## src/rtl/truth_table_sweeper.sv

```systemverilog
// truth_table_sweeper: exhaustive stimulus engine for an N_IN-input, 1-output
// combinational block. Steps vec_out through 0..2^N_IN-1, holds each vector
// HOLD clocks, samples dut_out on the last hold clock and scores it against a
// golden truth table captured when the sweep was started.
module truth_table_sweeper #(
  parameter int N_IN = 3,
  parameter int HOLD = 4
) (
  input  logic                 i_clk,
  input  logic                 i_rst,
  input  logic                 i_start,
  input  logic [2**N_IN-1:0]   i_expected,
  input  logic                 i_dut_out,
  output logic [N_IN-1:0]      o_vec_out,
  output logic                 o_busy,
  output logic                 o_done,
  output logic                 o_pass,
  output logic [N_IN:0]        o_err_count,
  output logic [N_IN-1:0]      o_first_err_idx,
  output logic [2**N_IN-1:0]   o_captured
);

  // hold counter needs at least one bit even when HOLD==1
  localparam int HW = (HOLD > 1) ? $clog2(HOLD) : 1;
  localparam logic [HW-1:0]   HOLD_LAST = HW'(HOLD - 1);
  localparam logic [N_IN-1:0] VEC_LAST  = '1;

  typedef enum logic [1:0] {S_IDLE, S_RUN, S_DONE} state_t;

  state_t              r_state;
  logic [HW-1:0]       r_hold;
  logic [2**N_IN-1:0]  r_tbl;
  logic [N_IN-1:0]     r_vec;
  logic                r_busy;
  logic                r_done;
  logic                r_pass;
  logic [N_IN:0]       r_err;
  logic [N_IN-1:0]     r_first;
  logic [2**N_IN-1:0]  r_cap;

  logic                w_mis;
  logic [N_IN:0]       w_err_nxt;

  // mismatch of the current vector and the error count including it, so pass
  // can be decided on the same edge that ends the sweep
  assign w_mis     = i_dut_out ^ r_tbl[r_vec];
  assign w_err_nxt = r_err + {{N_IN{1'b0}}, w_mis};

  // sweep sequencer: start acceptance, hold timing, sampling and scoring
  always_ff @(posedge i_clk or posedge i_rst) begin
    if (i_rst) begin
      r_state <= S_IDLE;
      r_hold  <= '0;
      r_tbl   <= '0;
      r_vec   <= '0;
      r_busy  <= 1'b0;
      r_done  <= 1'b0;
      r_pass  <= 1'b0;
      r_err   <= '0;
      r_first <= '0;
      r_cap   <= '0;
    end else begin
      case (r_state)
        S_IDLE, S_DONE: begin
          if (i_start) begin
            r_tbl   <= i_expected;
            r_err   <= '0;
            r_first <= '0;
            r_cap   <= '0;
            r_done  <= 1'b0;
            r_pass  <= 1'b0;
            r_vec   <= '0;
            r_hold  <= '0;
            r_busy  <= 1'b1;
            r_state <= S_RUN;
          end
        end
        S_RUN: begin
          if (r_hold != HOLD_LAST) begin
            r_hold <= r_hold + HW'(1);
          end else begin
            r_cap[r_vec] <= i_dut_out;
            r_err        <= w_err_nxt;
            if (w_mis && (r_err == '0)) r_first <= r_vec;
            if (r_vec == VEC_LAST) begin
              // sweep ends at all-ones; vec_out keeps the last vector
              r_state <= S_DONE;
              r_busy  <= 1'b0;
              r_done  <= 1'b1;
              r_pass  <= (w_err_nxt == '0);
            end else begin
              r_vec  <= r_vec + N_IN'(1);
              r_hold <= '0;
            end
          end
        end
        default: r_state <= S_IDLE;
      endcase
    end
  end

  assign o_vec_out       = r_vec;
  assign o_busy          = r_busy;
  assign o_done          = r_done;
  assign o_pass          = r_pass;
  assign o_err_count     = r_err;
  assign o_first_err_idx = r_first;
  assign o_captured      = r_cap;

endmodule

```

## config.mk

```make
export PLATFORM = asap7
export DESIGN_NAME = truth_table_sweeper
export DESIGN_NICKNAME = d
export VERILOG_FILES = /design/src/rtl/truth_table_sweeper.sv
export SDC_FILE = /design/constraint.sdc
export NUM_CORES = 1
export LEC_CHECK = 0
export ABC_AREA = 1
export BUFFER_PORTS_ARGS = -buffer_cell BUFx2_ASAP7_75t_R
export CAP_MARGIN = 20
export CORE_MARGIN = 2
export CORE_UTILIZATION = 39
export CORNER = BC
export DETAILED_ROUTE_END_ITERATION = 6
export GPL_TIMING_DRIVEN = 0
export SLEW_MARGIN = 20
export SYNTH_ARGS = -nofsm -noshare
export SYNTH_HDL_FRONTEND = slang
export SYNTH_SLANG_ARGS = --single-unit
```

## constraint.sdc

```tcl
# times in ps, capacitances in fF
create_clock -name i_clk -period 245 [get_ports i_clk]
set_input_delay 49 -clock i_clk [delete_from_list [all_inputs] [get_ports i_clk]]
set_output_delay 49 -clock i_clk [all_outputs]
set_load 1 [all_outputs]
```

## asap7_excerpts/config.mk

```make
# Some lines of asap7/config.mk
# The design's config.mk overrides what is set with ?=.
export DONT_USE_CELLS          = *x1p*_ASAP7* *xp*_ASAP7*
export DONT_USE_CELLS          += SDF* ICG*
export MIN_ROUTING_LAYER       ?= M2
export MIN_CLK_ROUTING_LAYER   ?= M4
export MAX_ROUTING_LAYER       ?= M7
```

## asap7_excerpts/tech.lef

```lef
# Some lines of asap7/lef/asap7_tech_1x_201209.lef
LAYER M2
  TYPE ROUTING ;
  DIRECTION HORIZONTAL ;
  WIDTH 0.018 ;
  PITCH 0.045 0.036 ;
END M2
LAYER M3
  TYPE ROUTING ;
  DIRECTION VERTICAL ;
  PITCH 0.036 ;
  WIDTH 0.018 ;
END M3
LAYER M4
  TYPE ROUTING ;
  DIRECTION HORIZONTAL ;
  PITCH 0.048 ;
  WIDTH 0.024 ;
END M4
LAYER M5
  TYPE ROUTING ;
  DIRECTION VERTICAL ;
  PITCH 0.048 ;
  WIDTH 0.024 ;
END M5
LAYER M6
  TYPE ROUTING ;
  DIRECTION HORIZONTAL ;
  PITCH 0.064 ;
  WIDTH 0.032 ;
END M6
LAYER M7
  TYPE ROUTING ;
  DIRECTION VERTICAL ;
  PITCH 0.064 ;
  WIDTH 0.032 ;
  TYPE ROUTING ;
  DIRECTION VERTICAL ;
END M7
# Some lines of asap7/lef/asap7sc7p5t_28_R_1x_220121a.lef
SITE asap7sc7p5t
  CLASS CORE ;
  SIZE 0.054 BY 0.270 ;
END asap7sc7p5t
```

## asap7_excerpts/setRC.tcl

```tcl
# Some lines of asap7/setRC.tcl
# Resistance in kohm and capacitance in fF, per um of wire. Final timing uses extracted values instead.
set_layer_rc -layer M2 -resistance 4.62311E-02 -capacitance 1.84542E-01
set_layer_rc -layer M3 -resistance 3.63251E-02 -capacitance 1.53955E-01
set_layer_rc -layer M4 -resistance 2.03083E-02 -capacitance 1.89434E-01
set_layer_rc -layer M5 -resistance 1.93005E-02 -capacitance 1.71593E-01
set_layer_rc -layer M6 -resistance 1.18619E-02 -capacitance 1.76146E-01
set_layer_rc -layer M7 -resistance 1.25311E-02 -capacitance 1.47030E-01
set_wire_rc -signal -resistance 3.23151E-02 -capacitance 1.73323E-01
set_wire_rc -clock -resistance 5.13971E-02 -capacitance 1.44549E-01
```

## asap7_excerpts/cells.lib

```liberty
/* Excerpt of the cell library that the flow read, with its values unchanged. It holds, for a
   selection of cell families, the type with the most total area after synthesis of the first run.
   Some cells of the worst setup path after synthesis of the first run are included. Delay tables
   are given for some arcs of that path. Further tables are examples, with their first few index
   points only. All files have the units and conditions of the first. Everything else is left out.
   */
/* asap7/lib/NLDM/asap7sc7p5t_AO_RVT_FF_nldm_211120.lib.gz */
library (asap7sc7p5t_AO_RVT_FF_nldm_211120) {
  delay_model : table_lookup;
  capacitive_load_unit (1,ff);
  leakage_power_unit : "1pW";
  time_unit : "1ps";
  voltage_unit : "1V";
  nom_temperature : 0;
  nom_voltage : 0.77;
  operating_conditions (PVT_0P77V_0C) {
    process : 1;
    temperature : 0;
    voltage : 0.77;
  }
  lu_table_template (delay_template_7x7_x1) {
    variable_1 : input_net_transition;
    variable_2 : total_output_net_capacitance;
  }
  cell (AO21x1_ASAP7_75t_R) {
    area : 0.08748;
    leakage_power () {
      value : 82.0151;
    }
    pin (Y) {
      direction : output;
      function : "(A1 * A2) + (B)";
      max_capacitance : 46.08;
    }
    pin (A1) {
      direction : input;
      capacitance : 0.620008;
      rise_capacitance : 0.620008;
      fall_capacitance : 0.611597;
    }
    pin (A2) {
      direction : input;
      capacitance : 0.634173;
      rise_capacitance : 0.634173;
      fall_capacitance : 0.634001;
    }
    pin (B) {
      direction : input;
      capacitance : 0.634463;
      rise_capacitance : 0.626818;
      fall_capacitance : 0.634463;
    }
  }
  cell (AOI21x1_ASAP7_75t_R) {
    area : 0.11664;
    pin (Y) {
      direction : output;
      function : "(!A1 * !B) + (!A2 * !B)";
      max_capacitance : 23.04;
      timing () {
        related_pin : "A1";
        timing_sense : negative_unate;
        timing_type : combinational;
        cell_fall (delay_template_7x7_x1) {
          index_1 ("5, 10, 20, 40, 80, 160, 320");
          index_2 ("0.36, 0.72, 1.44, 2.88, 5.76, 11.52, 23.04");
          values ( \
            "5.51302, 6.27538, 7.81533, 10.717, 16.4825, 28.006, 50.8797", \
            "6.77372, 7.69023, 9.24866, 12.1756, 17.986, 29.4438, 52.3248", \
            "8.44254, 9.59539, 11.6772, 15.1407, 21.0177, 32.4802, 55.4342", \
            "10.4824, 11.9973, 14.7353, 19.315, 26.7816, 38.7361, 61.7303", \
            "13.1093, 15.0136, 18.5546, 24.4104, 34.1951, 49.7309, 74.2689", \
            "16.2209, 18.8144, 23.2146, 30.9291, 43.7946, 63.9627, 95.6894", \
            "19.7663, 23.1971, 29.0165, 39.1292, 55.4806, 82.2676, 123.431" \
          );
        }
      }
    }
    pin (A1) {
      direction : input;
      capacitance : 1.23979;
      rise_capacitance : 1.22328;
      fall_capacitance : 1.23979;
    }
    pin (A2) {
      direction : input;
      capacitance : 1.08977;
      rise_capacitance : 1.08884;
      fall_capacitance : 1.08977;
    }
    pin (B) {
      direction : input;
      capacitance : 1.24162;
      rise_capacitance : 1.24162;
      fall_capacitance : 1.23913;
    }
  }
}
/* asap7/lib/NLDM/asap7sc7p5t_INVBUF_RVT_FF_nldm_220122.lib.gz */
library (asap7sc7p5t_INVBUF_RVT_FF_nldm_211120) {
  cell (INVx1_ASAP7_75t_R) {
    area : 0.04374;
    leakage_power () {
      value : 32.6162;
    }
    pin (Y) {
      direction : output;
      function : "!A";
      max_capacitance : 46.08;
    }
    pin (A) {
      direction : input;
      capacitance : 0.683716;
      rise_capacitance : 0.683678;
      fall_capacitance : 0.683716;
    }
  }
}
/* asap7/lib/NLDM/asap7sc7p5t_OA_RVT_FF_nldm_211120.lib.gz */
library (asap7sc7p5t_OA_RVT_FF_nldm_211120) {
  lu_table_template (delay_template_7x7_x1) {
    variable_1 : input_net_transition;
    variable_2 : total_output_net_capacitance;
  }
  cell (OAI21x1_ASAP7_75t_R) {
    area : 0.11664;
    leakage_power () {
      value : 91.5746;
    }
    pin (Y) {
      direction : output;
      function : "(!A1 * !A2) + (!B)";
      max_capacitance : 46.08;
      timing () {
        related_pin : "A2";
        timing_sense : negative_unate;
        timing_type : combinational;
        cell_rise (delay_template_7x7_x1) {
          index_1 ("5, 10, 20, 40, 80, 160, 320");
          index_2 ("0.72, 1.44, 2.88, 5.76, 11.52, 23.04, 46.08");
          values ( \
            "7.62249, 9.5004, 13.1941, 20.5259, 35.1274, 64.3086, 122.646", \
            "8.79694, 10.7015, 14.4116, 21.754, 36.3768, 65.5727, 123.861", \
            "10.6223, 12.7978, 16.8088, 24.1873, 38.8103, 68.0325, 126.366", \
            "13.2696, 15.9262, 20.5735, 28.794, 43.4584, 72.717, 131.206", \
            "17.2274, 20.5181, 26.2519, 36.0986, 52.9224, 82.4706, 140.835", \
            "23.354, 27.4966, 34.5892, 46.7621, 66.4664, 100.974, 160.968", \
            "32.9131, 38.2257, 47.4283, 62.7154, 87.3468, 128.026, 197.173" \
          );
        }
      }
    }
    pin (A1) {
      direction : input;
      capacitance : 1.23921;
      rise_capacitance : 1.23921;
      fall_capacitance : 1.22492;
    }
    pin (A2) {
      direction : input;
      capacitance : 1.07892;
      rise_capacitance : 1.07761;
      fall_capacitance : 1.07892;
    }
    pin (B) {
      direction : input;
      capacitance : 1.37889;
      rise_capacitance : 1.37827;
      fall_capacitance : 1.37889;
    }
  }
}
/* asap7/lib/NLDM/asap7sc7p5t_SIMPLE_RVT_FF_nldm_211120.lib.gz */
library (asap7sc7p5t_SIMPLE_RVT_FF_nldm_250407) {
  cell (NAND2x1_ASAP7_75t_R) {
    area : 0.08748;
    cell_leakage_power : 73.0228;
    leakage_power () {
      value : 73.0228;
    }
    pin (Y) {
      direction : output;
      function : "(!A) + (!B)";
      max_capacitance : 46.08;
    }
    pin (A) {
      direction : input;
      capacitance : 1.07898;
      rise_capacitance : 1.07898;
      fall_capacitance : 1.04531;
    }
    pin (B) {
      direction : input;
      capacitance : 1.08055;
      rise_capacitance : 1.07894;
      fall_capacitance : 1.08055;
    }
  }
}
/* asap7/lib/NLDM/asap7sc7p5t_SEQ_RVT_FF_nldm_220123.lib */
library (asap7sc7p5t_SEQ_RVT_FF_nldm_220123) {
  lu_table_template (delay_template_7x7) {
    variable_1 : input_net_transition;
    variable_2 : total_output_net_capacitance;
  }
  power_lut_template (passive_power_template_7x1) {
    variable_1 : input_transition_time;
  }
  cell (DFFASRHQNx1_ASAP7_75t_R) {
    area : 0.37908;
    leakage_power () {
      value : 190.671;
    }
    pin (QN) {
      direction : output;
      function : "IQN";
      max_capacitance : 46.08;
      timing () {
        related_pin : "CLK";
        timing_sense : non_unate;
        timing_type : rising_edge;
        cell_fall (delay_template_7x7) {
          index_1 ("5, 10, 20, 40, 80, 160, 320");
          index_2 ("0.72, 1.44, 2.88, 5.76, 11.52, 23.04, 46.08");
          values ( \
            "36.5224, 40.4407, 46.7566, 56.3899, 71.9257, 99.6584, 153.253", \
            "38.0546, 41.9779, 48.2945, 57.9249, 73.4601, 101.169, 154.744", \
            "40.8568, 44.7739, 51.0991, 60.73, 76.2625, 103.966, 157.508", \
            "45.0069, 48.9207, 55.2367, 64.8754, 80.4174, 108.155, 161.747", \
            "50.5199, 54.4289, 60.7485, 70.3828, 85.9414, 113.695, 167.257", \
            "57.7569, 61.6462, 67.9493, 77.5765, 93.1119, 120.851, 174.49", \
            "66.8251, 70.6945, 76.9778, 86.5942, 102.135, 129.85, 183.41" \
          );
        }
      }
    }
    pin (CLK) {
      direction : input;
      capacitance : 0.503152;
      rise_capacitance : 0.503152;
      fall_capacitance : 0.502958;
      internal_power () {
        when : "(!D * !RESETN * !SETN * !QN)";
        rise_power (passive_power_template_7x1) {
          index_1 ("5, 10");
          values ( \
            "0.3345, 0.32966" \
          );
        }
      }
    }
    pin (D) {
      direction : input;
      capacitance : 0.623429;
      rise_capacitance : 0.623429;
      fall_capacitance : 0.620511;
    }
    pin (RESETN) {
      direction : input;
      capacitance : 0.802909;
      rise_capacitance : 0.802909;
      fall_capacitance : 0.800303;
    }
    pin (SETN) {
      direction : input;
      capacitance : 1.16446;
      rise_capacitance : 1.16211;
      fall_capacitance : 1.16446;
    }
    ff (IQN,IQNN) {
      clear : "!SETN";
      clocked_on : "CLK";
      next_state : "!D";
      preset : "!RESETN";
    }
  }
}
```

* The excerpt's cells in the synthesized netlist of the first run *
cells by type
  library cell                   count  area (um^2)
  DFFASRHQNx1                    33     12.510
  OAI21x1                        17     1.983
  INVx1                          42     1.837
  AO21x1                         18     1.575
  AOI21x1                        10     1.166
  NAND2x1                        13     1.137
  types not in the excerpt (24)  88     9.608
  all cells                      221    29.816

* Worst setup path after synthesis of the first run, arc by arc *
Ideal clock, no wire load.

start of the path
  path kind = register to register
  launch clock arrival = 0.0 ps

arcs
  library cell  timing arc  edge in and out  slew at the input (ps)  output load (fF)  cell delay (ps)  output arrival (ps)
  DFFASRHQNx1   CLK->QN     rise->fall       0.0                     7.78              60.3             60.3
  BUFx6f        A->Y        fall->fall       49.7                    8.69              25.6             85.9
  NAND2x1       A->Y        fall->rise       12.2                    1.22              11.5             97.4
  AOI21x1       A1->Y       rise->fall       13.5                    1.22              9.6              107.0
  OAI21x1       A1->Y       fall->rise       11.8                    2.64              14.7             121.7
  AOI21x1       A1->Y       rise->fall       21.6                    3.19              16.1             137.8
  OA211x2       A2->Y       fall->fall       21.5                    1.33              26.8             164.6
  BUFx6f        A->Y        fall->fall       11.0                    4.90              14.8             179.4
  AO21x2        B->Y        fall->fall       7.6                     3.24              21.8             201.2
  OAI21x1       A2->Y       fall->rise       12.5                    0.62              9.0              210.2

at the end point
  arrival time = 210.2 ps
  data required time = 229.7 ps
  setup slack = 19.6 ps

==> results of run 1 <==
## synthesized netlist by cell type
cell type    count
DFFASRHQNx1     33
OAI22x1          1
BUFx6f           5
BUFx2            5
NOR2x1          12
AO22x1           1
OA21x2           3
OA211x2          1
BUFx3            1
INVx5            1
AOI21x1         10
BUFx12f          1
NOR2x2           2
NOR3x1           1
AO21x1          18
INVx1           42
NAND2x2          1
OR4x1            3
NAND3x1          7
AND4x1           1
OAI21x1         17
TIEHIx1          1
AND2x2          11
INVx2            2
AND3x1          11
AO32x1           9
NAND2x1         13
OR5x1            4
XOR2x2           3
AO21x2           1
## how the worst min path moves through the flow
stage	start	cells after the start	end	slack, ps
2_1_floorplan	o_first_err_idx[0]$_DFFE_PP0P_	1	o_first_err_idx[0]$_DFFE_PP0P_	37
3_3_place_gp	o_first_err_idx[2]$_DFFE_PP0P_	1	o_first_err_idx[2]$_DFFE_PP0P_	38
3_5_place_dp	o_first_err_idx[1]$_DFFE_PP0P_	1	o_first_err_idx[1]$_DFFE_PP0P_	38
4_1_cts	i_expected[5]	2	r_tbl[5]$_DFFE_PP0P_	20
5_1_grt	i_expected[5]	2	r_tbl[5]$_DFFE_PP0P_	19
6_report	i_expected[5]	2	r_tbl[5]$_DFFE_PP0P_	21
## power by group through the flow
| stage | Combinational (W) | Clock, W | Sequential (W) |
|---|---|---|---|
| floorplan | 0.000507 | 0 | 0.000316 |
| global placement | 0.000597 | 0 | 0.000321 |
| detailed placement | 0.000601 | 0 | 0.000321 |
| CTS | 0.000602 | 0.000163 | 0.000316 |
| global route | 0.000642 | 0.000167 | 0.000312 |
| finish | 0.000611 | 0.000160 | 0.000308 |
## state kept, by name (all words and copies together), names as in the netlist
register / cells
r_tbl: 8
o_vec_out: 3
o_done: 1
o_captured: 8
o_err_count: 4
o_busy: 1
r_hold: 2
o_first_err_idx: 3
o_pass: 1
r_state: 2
## final cells by class
type | instances | share of cell area
inverter | 45 | 0.0565
multi-input combinational | 130 | 0.378
buffer | 12 | 0.0397
timing repair buffer | 32 | 0.0661
tap | 62 | 0.0497
tie | 33 | 0.0397
clock buffer | 8 | 0.0261
sequential | 33 | 0.344
## worst max-delay path, cell delays in order (launching register included)
cell and delay, ps:
DFFASRHQNx1 45, BUFx6f 18, BUFx6f 18, NAND2x1 12, AOI21x1 10, OAI21x1 16
AOI21x1 17, OA211x2 28, BUFx6f 15, AO21x2 22, OAI21x1 10
## kinds of logic (layout without fill, tap and decap cells)
| family | count (synthesis) | after routing | share of synthesized area |
|---|---|---|---|
| compound gates | 61 | 61 | 0.221 |
| flops | 33 | 33 | 0.420 |
| xor+xnor | 3 | 3 | 0.0161 |
| other cells | 1 | 33 | 0.00147 |
| simple gates | 66 | 66 | 0.225 |
| buf+inv | 57 | 97 | 0.117 |
## layer usage
layer | global-route usage | vias to the layer above | routed length (um)
M6 | 0 | 0 | 0
M1 | - | 834 | -
M2 | 0.103 | 1150 | 251
M7 | 0 | - | 0
M4 | 0.0184 | 26 | 42
M3 | 0.0880 | 95 | 285
M5 | 0.0149 | 0 | 19
## stage by stage
step                      worst slack [ps]  power, W  std cells  area [um^2]
after global routing                  11.4   0.00112        355         36.4
after detailed placement              6.18  0.000922        346         35.3
final                                 18.5   0.00108        355         36.4
after CTS                             3.09   0.00108        354         36.2
after floorplan                       19.6  0.000824        253         31.2
after global placement                5.68  0.000918        346         35.3
==> results.tsv, run 1 <==
stage	metric	value	unit
layout	# diodes	0	
timing	setup violators final	0	
synth	average size of a mapped cell	0.135	um^2
worst_setup_path	Critical R2R Capture	o_first_err_idx[2]$_DFFE_PP0P_	
clocking	Root Driver	BUFx2	
floorplan	total core area	72.3	um^2
run_status	status	finished, final reports clean	
layout	FF+latch area	12.5	um^2
layout	share of layout cells above drive strength 1	0.263	
clocking	postcts setup bufs	0	
worst_setup_path	CP Capture Point	o_first_err_idx[2]$_DFFE_PP0P_	
layout	multi-input logic area	13.8	um^2
clocking	Num CTS Buffers	5	
timing	skew final	3.59	ps
global_route	Overflow after GRT	0	
floorplan	Initial Util	0.412	
clocking	CTS clock-pin slew for the worst setup and hold paths	23	ps
global_route	Total Routing Usage GR	0.0460	
floorplan	Die Width	12.7	um
routing	Total Wirelength	599	um
timing	fin crit share	0.924	
timing	Slew Viols, Final	0	
global_route	vias in the first global route	1970	
power	internal power	0.000613	W
routing	Pre-antenna DRT Iters	4	
worst_setup_path	Worst Setup SP	o_vec_out[0]$_DFFE_PP0P_	
floorplan	row count	31	
synth	share of the synthesized area in the top cell type	0.420	
routing	wire per inst	1.69	um
place	IO buf count	31	
synth	distinct cell type count of the synthesized netlist	30	
power	sw power	0.000466	W
layout	area growth from synthesis to layout	22.0	%
global_route	first-pass GRT wire length	977	um
synth	sequential share of the synthesized area	0.420	
clocking	H-tree levels	2	
worst_setup_path	Startpoint Class	flop	
timing	setup TNS	0	ps
synth	#FFs+latches synth	33	
power	P per Cell Area	29700	nW/um^2
layout	Filler Cell Count	436	
worst_setup_path	CP max FO	10	
timing	max_slew headroom	0.345	
power	P_leak	18.1	nW
timing	Fin Hold WS	20.8	ps
timing	unrepaired setup endpoints after global routing	no	
floorplan	io pins	33	
routing	Final ANT Viol Nets	0	
power	switch share	0.432	
routing	1st-iter DRT viols	32	
floorplan	Die Y	12.7	um
clocking	Clock Path Buffers	2	
clocking	Skew-Pair Late Insertion Delay	38	ps
min_path	type of the most critical hold path	in2reg	
synth	Cell Area, Synth	29.8	um^2
routing	DR DRC count	0	
worst_setup_path	Crit Path Category	reg2reg	
layout	post-layout util	0.503	
routing	Avg Vias per Cell	5.93	
clocking	# clock sinks	33	
clocking	cts hold-fix bufs	0	
synth	gate count of the mapped netlist	221	
place	placed wire-length estimate	465	um
timing	final hold violations	0	
power	Combinational Power Share	0.567	
synth	Ys Warns	1	
floorplan	die area	162	um^2
timing	Slew @ Worst Pin	210	ps
worst_setup_path	FF-to-FF setup slack	19	ps
synth	Synth area leader	DFFASRHQNx1	
timing	f_max	4420	MHz
power	part of the power in the clock network	0.148	
place	Placer Congestion	0.537	
worst_setup_path	CP Capture Type	flop	
clocking	CTS tree	built	
power	Reg power frac	0.286	
timing	Final Critical Period	226	ps
worst_setup_path	critical path required time	270	ps
worst_setup_path	reg-to-reg startpoint	o_vec_out[0]$_DFFE_PP0P_	
worst_setup_path	reg2reg path depth	10	
synth	synth top area cells	DFFASRHQNx1 42%, OAI21x1 6.7%, INVx1 6.2%	
power	peak supply drop	5.70	mV
layout	most frequent cells in the layout	42 x INVx1, 41 x BUFx2, 33 x DFFASRHQNx1, 33 x TIEHIx1, 18 x AO21x1	
layout	most common cell after layout, fill and taps aside	INVx1	
global_route	largest net degree at the start of global routing	34	
routing	total number of vias	2105	
clocking	Post-CTS Resized	0	
flow_run	max_cap viols	0	
worst_setup_path	worst endpoint data arrival time	251	ps
layout	Nets	304	
(Power assumes the default switching activity.)
==> inputs of run 2 (changes only) <==
==> constraint.sdc (replaced) <==
# times in ps, capacitances in fF
create_clock -name i_clk -period 245 [get_ports i_clk]
set_input_delay 12.25 -clock i_clk [delete_from_list [all_inputs] [get_ports i_clk]]
set_output_delay 12.25 -clock i_clk [all_outputs]
set_load 1 [all_outputs]
==> results.tsv, run 2 (same netlist as run 1, synthesis figures left out) <==
stage	metric	value	unit
routing	Final ANT Viol Nets	0	
timing	Slew Viols, Final	0	
floorplan	total core area	72.3	um^2
layout	final instance area	37.0	um^2
power	sw power	0.000466	W
floorplan	io pins	33	
routing	1st-iter DRT viols	25	
power	P per Cell Area	29200	nW/um^2
global_route	largest net degree at the start of global routing	34	
clocking	# clock sinks	33	
worst_setup_path	Crit path depth	10	
power	total power	0.00108	W
worst_setup_path	Slowest-stage cell, CP	DFFASRHQNx1	
worst_setup_path	Critical R2R Capture	o_first_err_idx[2]$_DFFE_PP0P_	
timing	setup violators final	0	
global_route	grt M4 use	0.0175	
place	IO buf count	31	
floorplan	row count	31	
run_status	status	finished, final reports clean	
worst_setup_path	most used cell, CP	BUFx6f	
floorplan	Die Y	12.7	um
worst_setup_path	CP max FO	10	
timing	final hold violations	0	
worst_setup_path	CP Capture Point	o_first_err_idx[2]$_DFFE_PP0P_	
worst_setup_path	crit path buf inv count	3	
worst_setup_path	FF-to-FF setup slack	18	ps
floorplan	die area	162	um^2
layout	most frequent cells in the layout	50 x BUFx2, 42 x INVx1, 33 x DFFASRHQNx1, 33 x TIEHIx1, 18 x AO21x1	
global_route	Overflow after GRT	0	
layout	share of layout cells above drive strength 1	0.285	
worst_setup_path	Worst Setup SP	o_vec_out[0]$_DFFE_PP0P_	
worst_setup_path	crit path cell chain	BUFx6f > BUFx6f > NAND2x1 > AOI21x1 > OAI21x1 > AOI21x1 > OA211x2 > BUFx6f > AO21x2 > OAI21x1	
layout	# diodes	0	
layout	area growth from synthesis to layout	24.2	%
timing	Final Critical Period	227	ps
place	Area after DPL	35.3	um^2
min_path	type of the most critical hold path	in2reg	
floorplan	Die Width	12.7	um
global_route	M2 GRT Util	0.104	
routing	total number of vias	2135	
worst_setup_path	Crit Path Category	reg2reg	
place	placed wire-length estimate	465	um
power	peak supply drop	5.68	mV
power	switch share	0.431	
flow_run	max_cap viols	0	
timing	fin crit share	0.928	
worst_setup_path	CP Capture Type	flop	
clocking	Skew-Pair Late Insertion Delay	37	ps
routing	Avg Vias per Cell	5.87	
clocking	Num CTS Buffers	5	
timing	Slew @ Worst Pin	212	ps
routing	wire per inst	1.65	um
global_route	first-pass GRT wire length	987	um
power	P_leak	18.5	nW
worst_setup_path	critical path required time	269	ps
worst_setup_path	family with the most delay on the worst path	compound AO/OA/AOI/OAI gates	
power	internal power	0.000615	W
clocking	H-tree levels	2	
timing	setup TNS	0	ps
routing	Total Wirelength	601	um
clocking	CTS clock-pin slew for the worst setup and hold paths	22	ps
clocking	Clock Path Buffers	2	
power	Reg power frac	0.285	
timing	f_max	4400	MHz
floorplan	Initial Util	0.412	
worst_setup_path	slowest cell delay on critical path	45	ps
worst_setup_path	reg2reg path depth	10	
clocking	Root Driver	BUFx2	
worst_setup_path	reg-to-reg startpoint	o_vec_out[0]$_DFFE_PP0P_	
worst_setup_path	worst endpoint data arrival time	252	ps
timing	skew final	3.15	ps
global_route	vias in the first global route	2016	
layout	Nets	313	
timing	max_slew headroom	0.337	
global_route	Total Routing Usage GR	0.0463	
worst_setup_path	Startpoint Class	flop	
power	Combinational Power Share	0.568	
global_route	GRT busiest layer	M2	
place	Placer Congestion	0.537	
timing	unrepaired setup endpoints after global routing	no	
routing	Pre-antenna DRT Iters	4	
clocking	CTS tree	built	
routing	DR DRC count	0	
layout	most common cell after layout, fill and taps aside	BUFx2	
global_route	GRT M3 Usage	0.0897	
power	part of the power in the clock network	0.147	
run 2: worst reg2reg max path: cells and delay by family (launching register included):
family                 cells  stage delay (ps)
buffers and inverters      3               53
AND/OR/NAND/NOR            1               14
flip-flops                 1               45
AO/OA/AOI/OAI              6              105
run 2: how the worst min path moves through the flow:
stage,cells after the start,startpoint,slack (ps),to
3_3_place_gp,2,i_expected[5],27,r_tbl[5]$_DFFE_PP0P_
2_1_floorplan,1,i_expected[5],15,r_tbl[5]$_DFFE_PP0P_
4_1_cts,4,i_expected[7],4,r_tbl[7]$_DFFE_PP0P_
3_5_place_dp,2,i_expected[5],27,r_tbl[5]$_DFFE_PP0P_
5_1_grt,4,i_expected[0],4,r_tbl[0]$_DFFE_PP0P_
6_report,4,i_expected[7],6,r_tbl[7]$_DFFE_PP0P_
run 2: power groups by stage:
stage               clock, W  combinational, W  sequential (W)
global route        0.000167          0.000646        0.000312
global placement           0          0.000597        0.000321
detailed placement         0          0.000601        0.000321
floorplan                  0          0.000507        0.000316
finish              0.000159          0.000614        0.000308
CTS                 0.000163          0.000605        0.000316
run 2: per-layer routing:
metal  part of all wire  vias to the layer above  wire length, um
M4                0.073                       25               44
M3                 0.48                      105              288
M6                    0                        0                0
M7                    0                        -                0
M5                0.030                        0               18
M1                    -                      852                -
M2                 0.42                     1153              250
run 2: final cells by class:
type	instances	area, um^2
tap	62	1.81
buffer	12	1.44
inverter	45	2.06
sequential	33	12.5
clock buffer	8	0.948
timing repair buffer	41	3.06
multi-input combinational	130	13.8
tie	33	1.44
fill	442	35.3
run 2: per-stage QoR:
stage	setup slack (ps)	util	hold slack (ps)	cells
floorplan	19.6	-	15.2	253
global placement	5.68	0.488	27.0	346
detailed placement	6.18	0.488	27.2	346
CTS	3.09	0.510	3.96	363
global route	11.7	0.512	3.61	364
finish	17.6	0.512	5.51	364
run 2: repair_timing:
action                     CTS  global route
setup endpoints to repair    0             4
hold endpoints to repair     8             0
setup buffers                0             1
resized for setup            0             0
hold buffers                 9             0
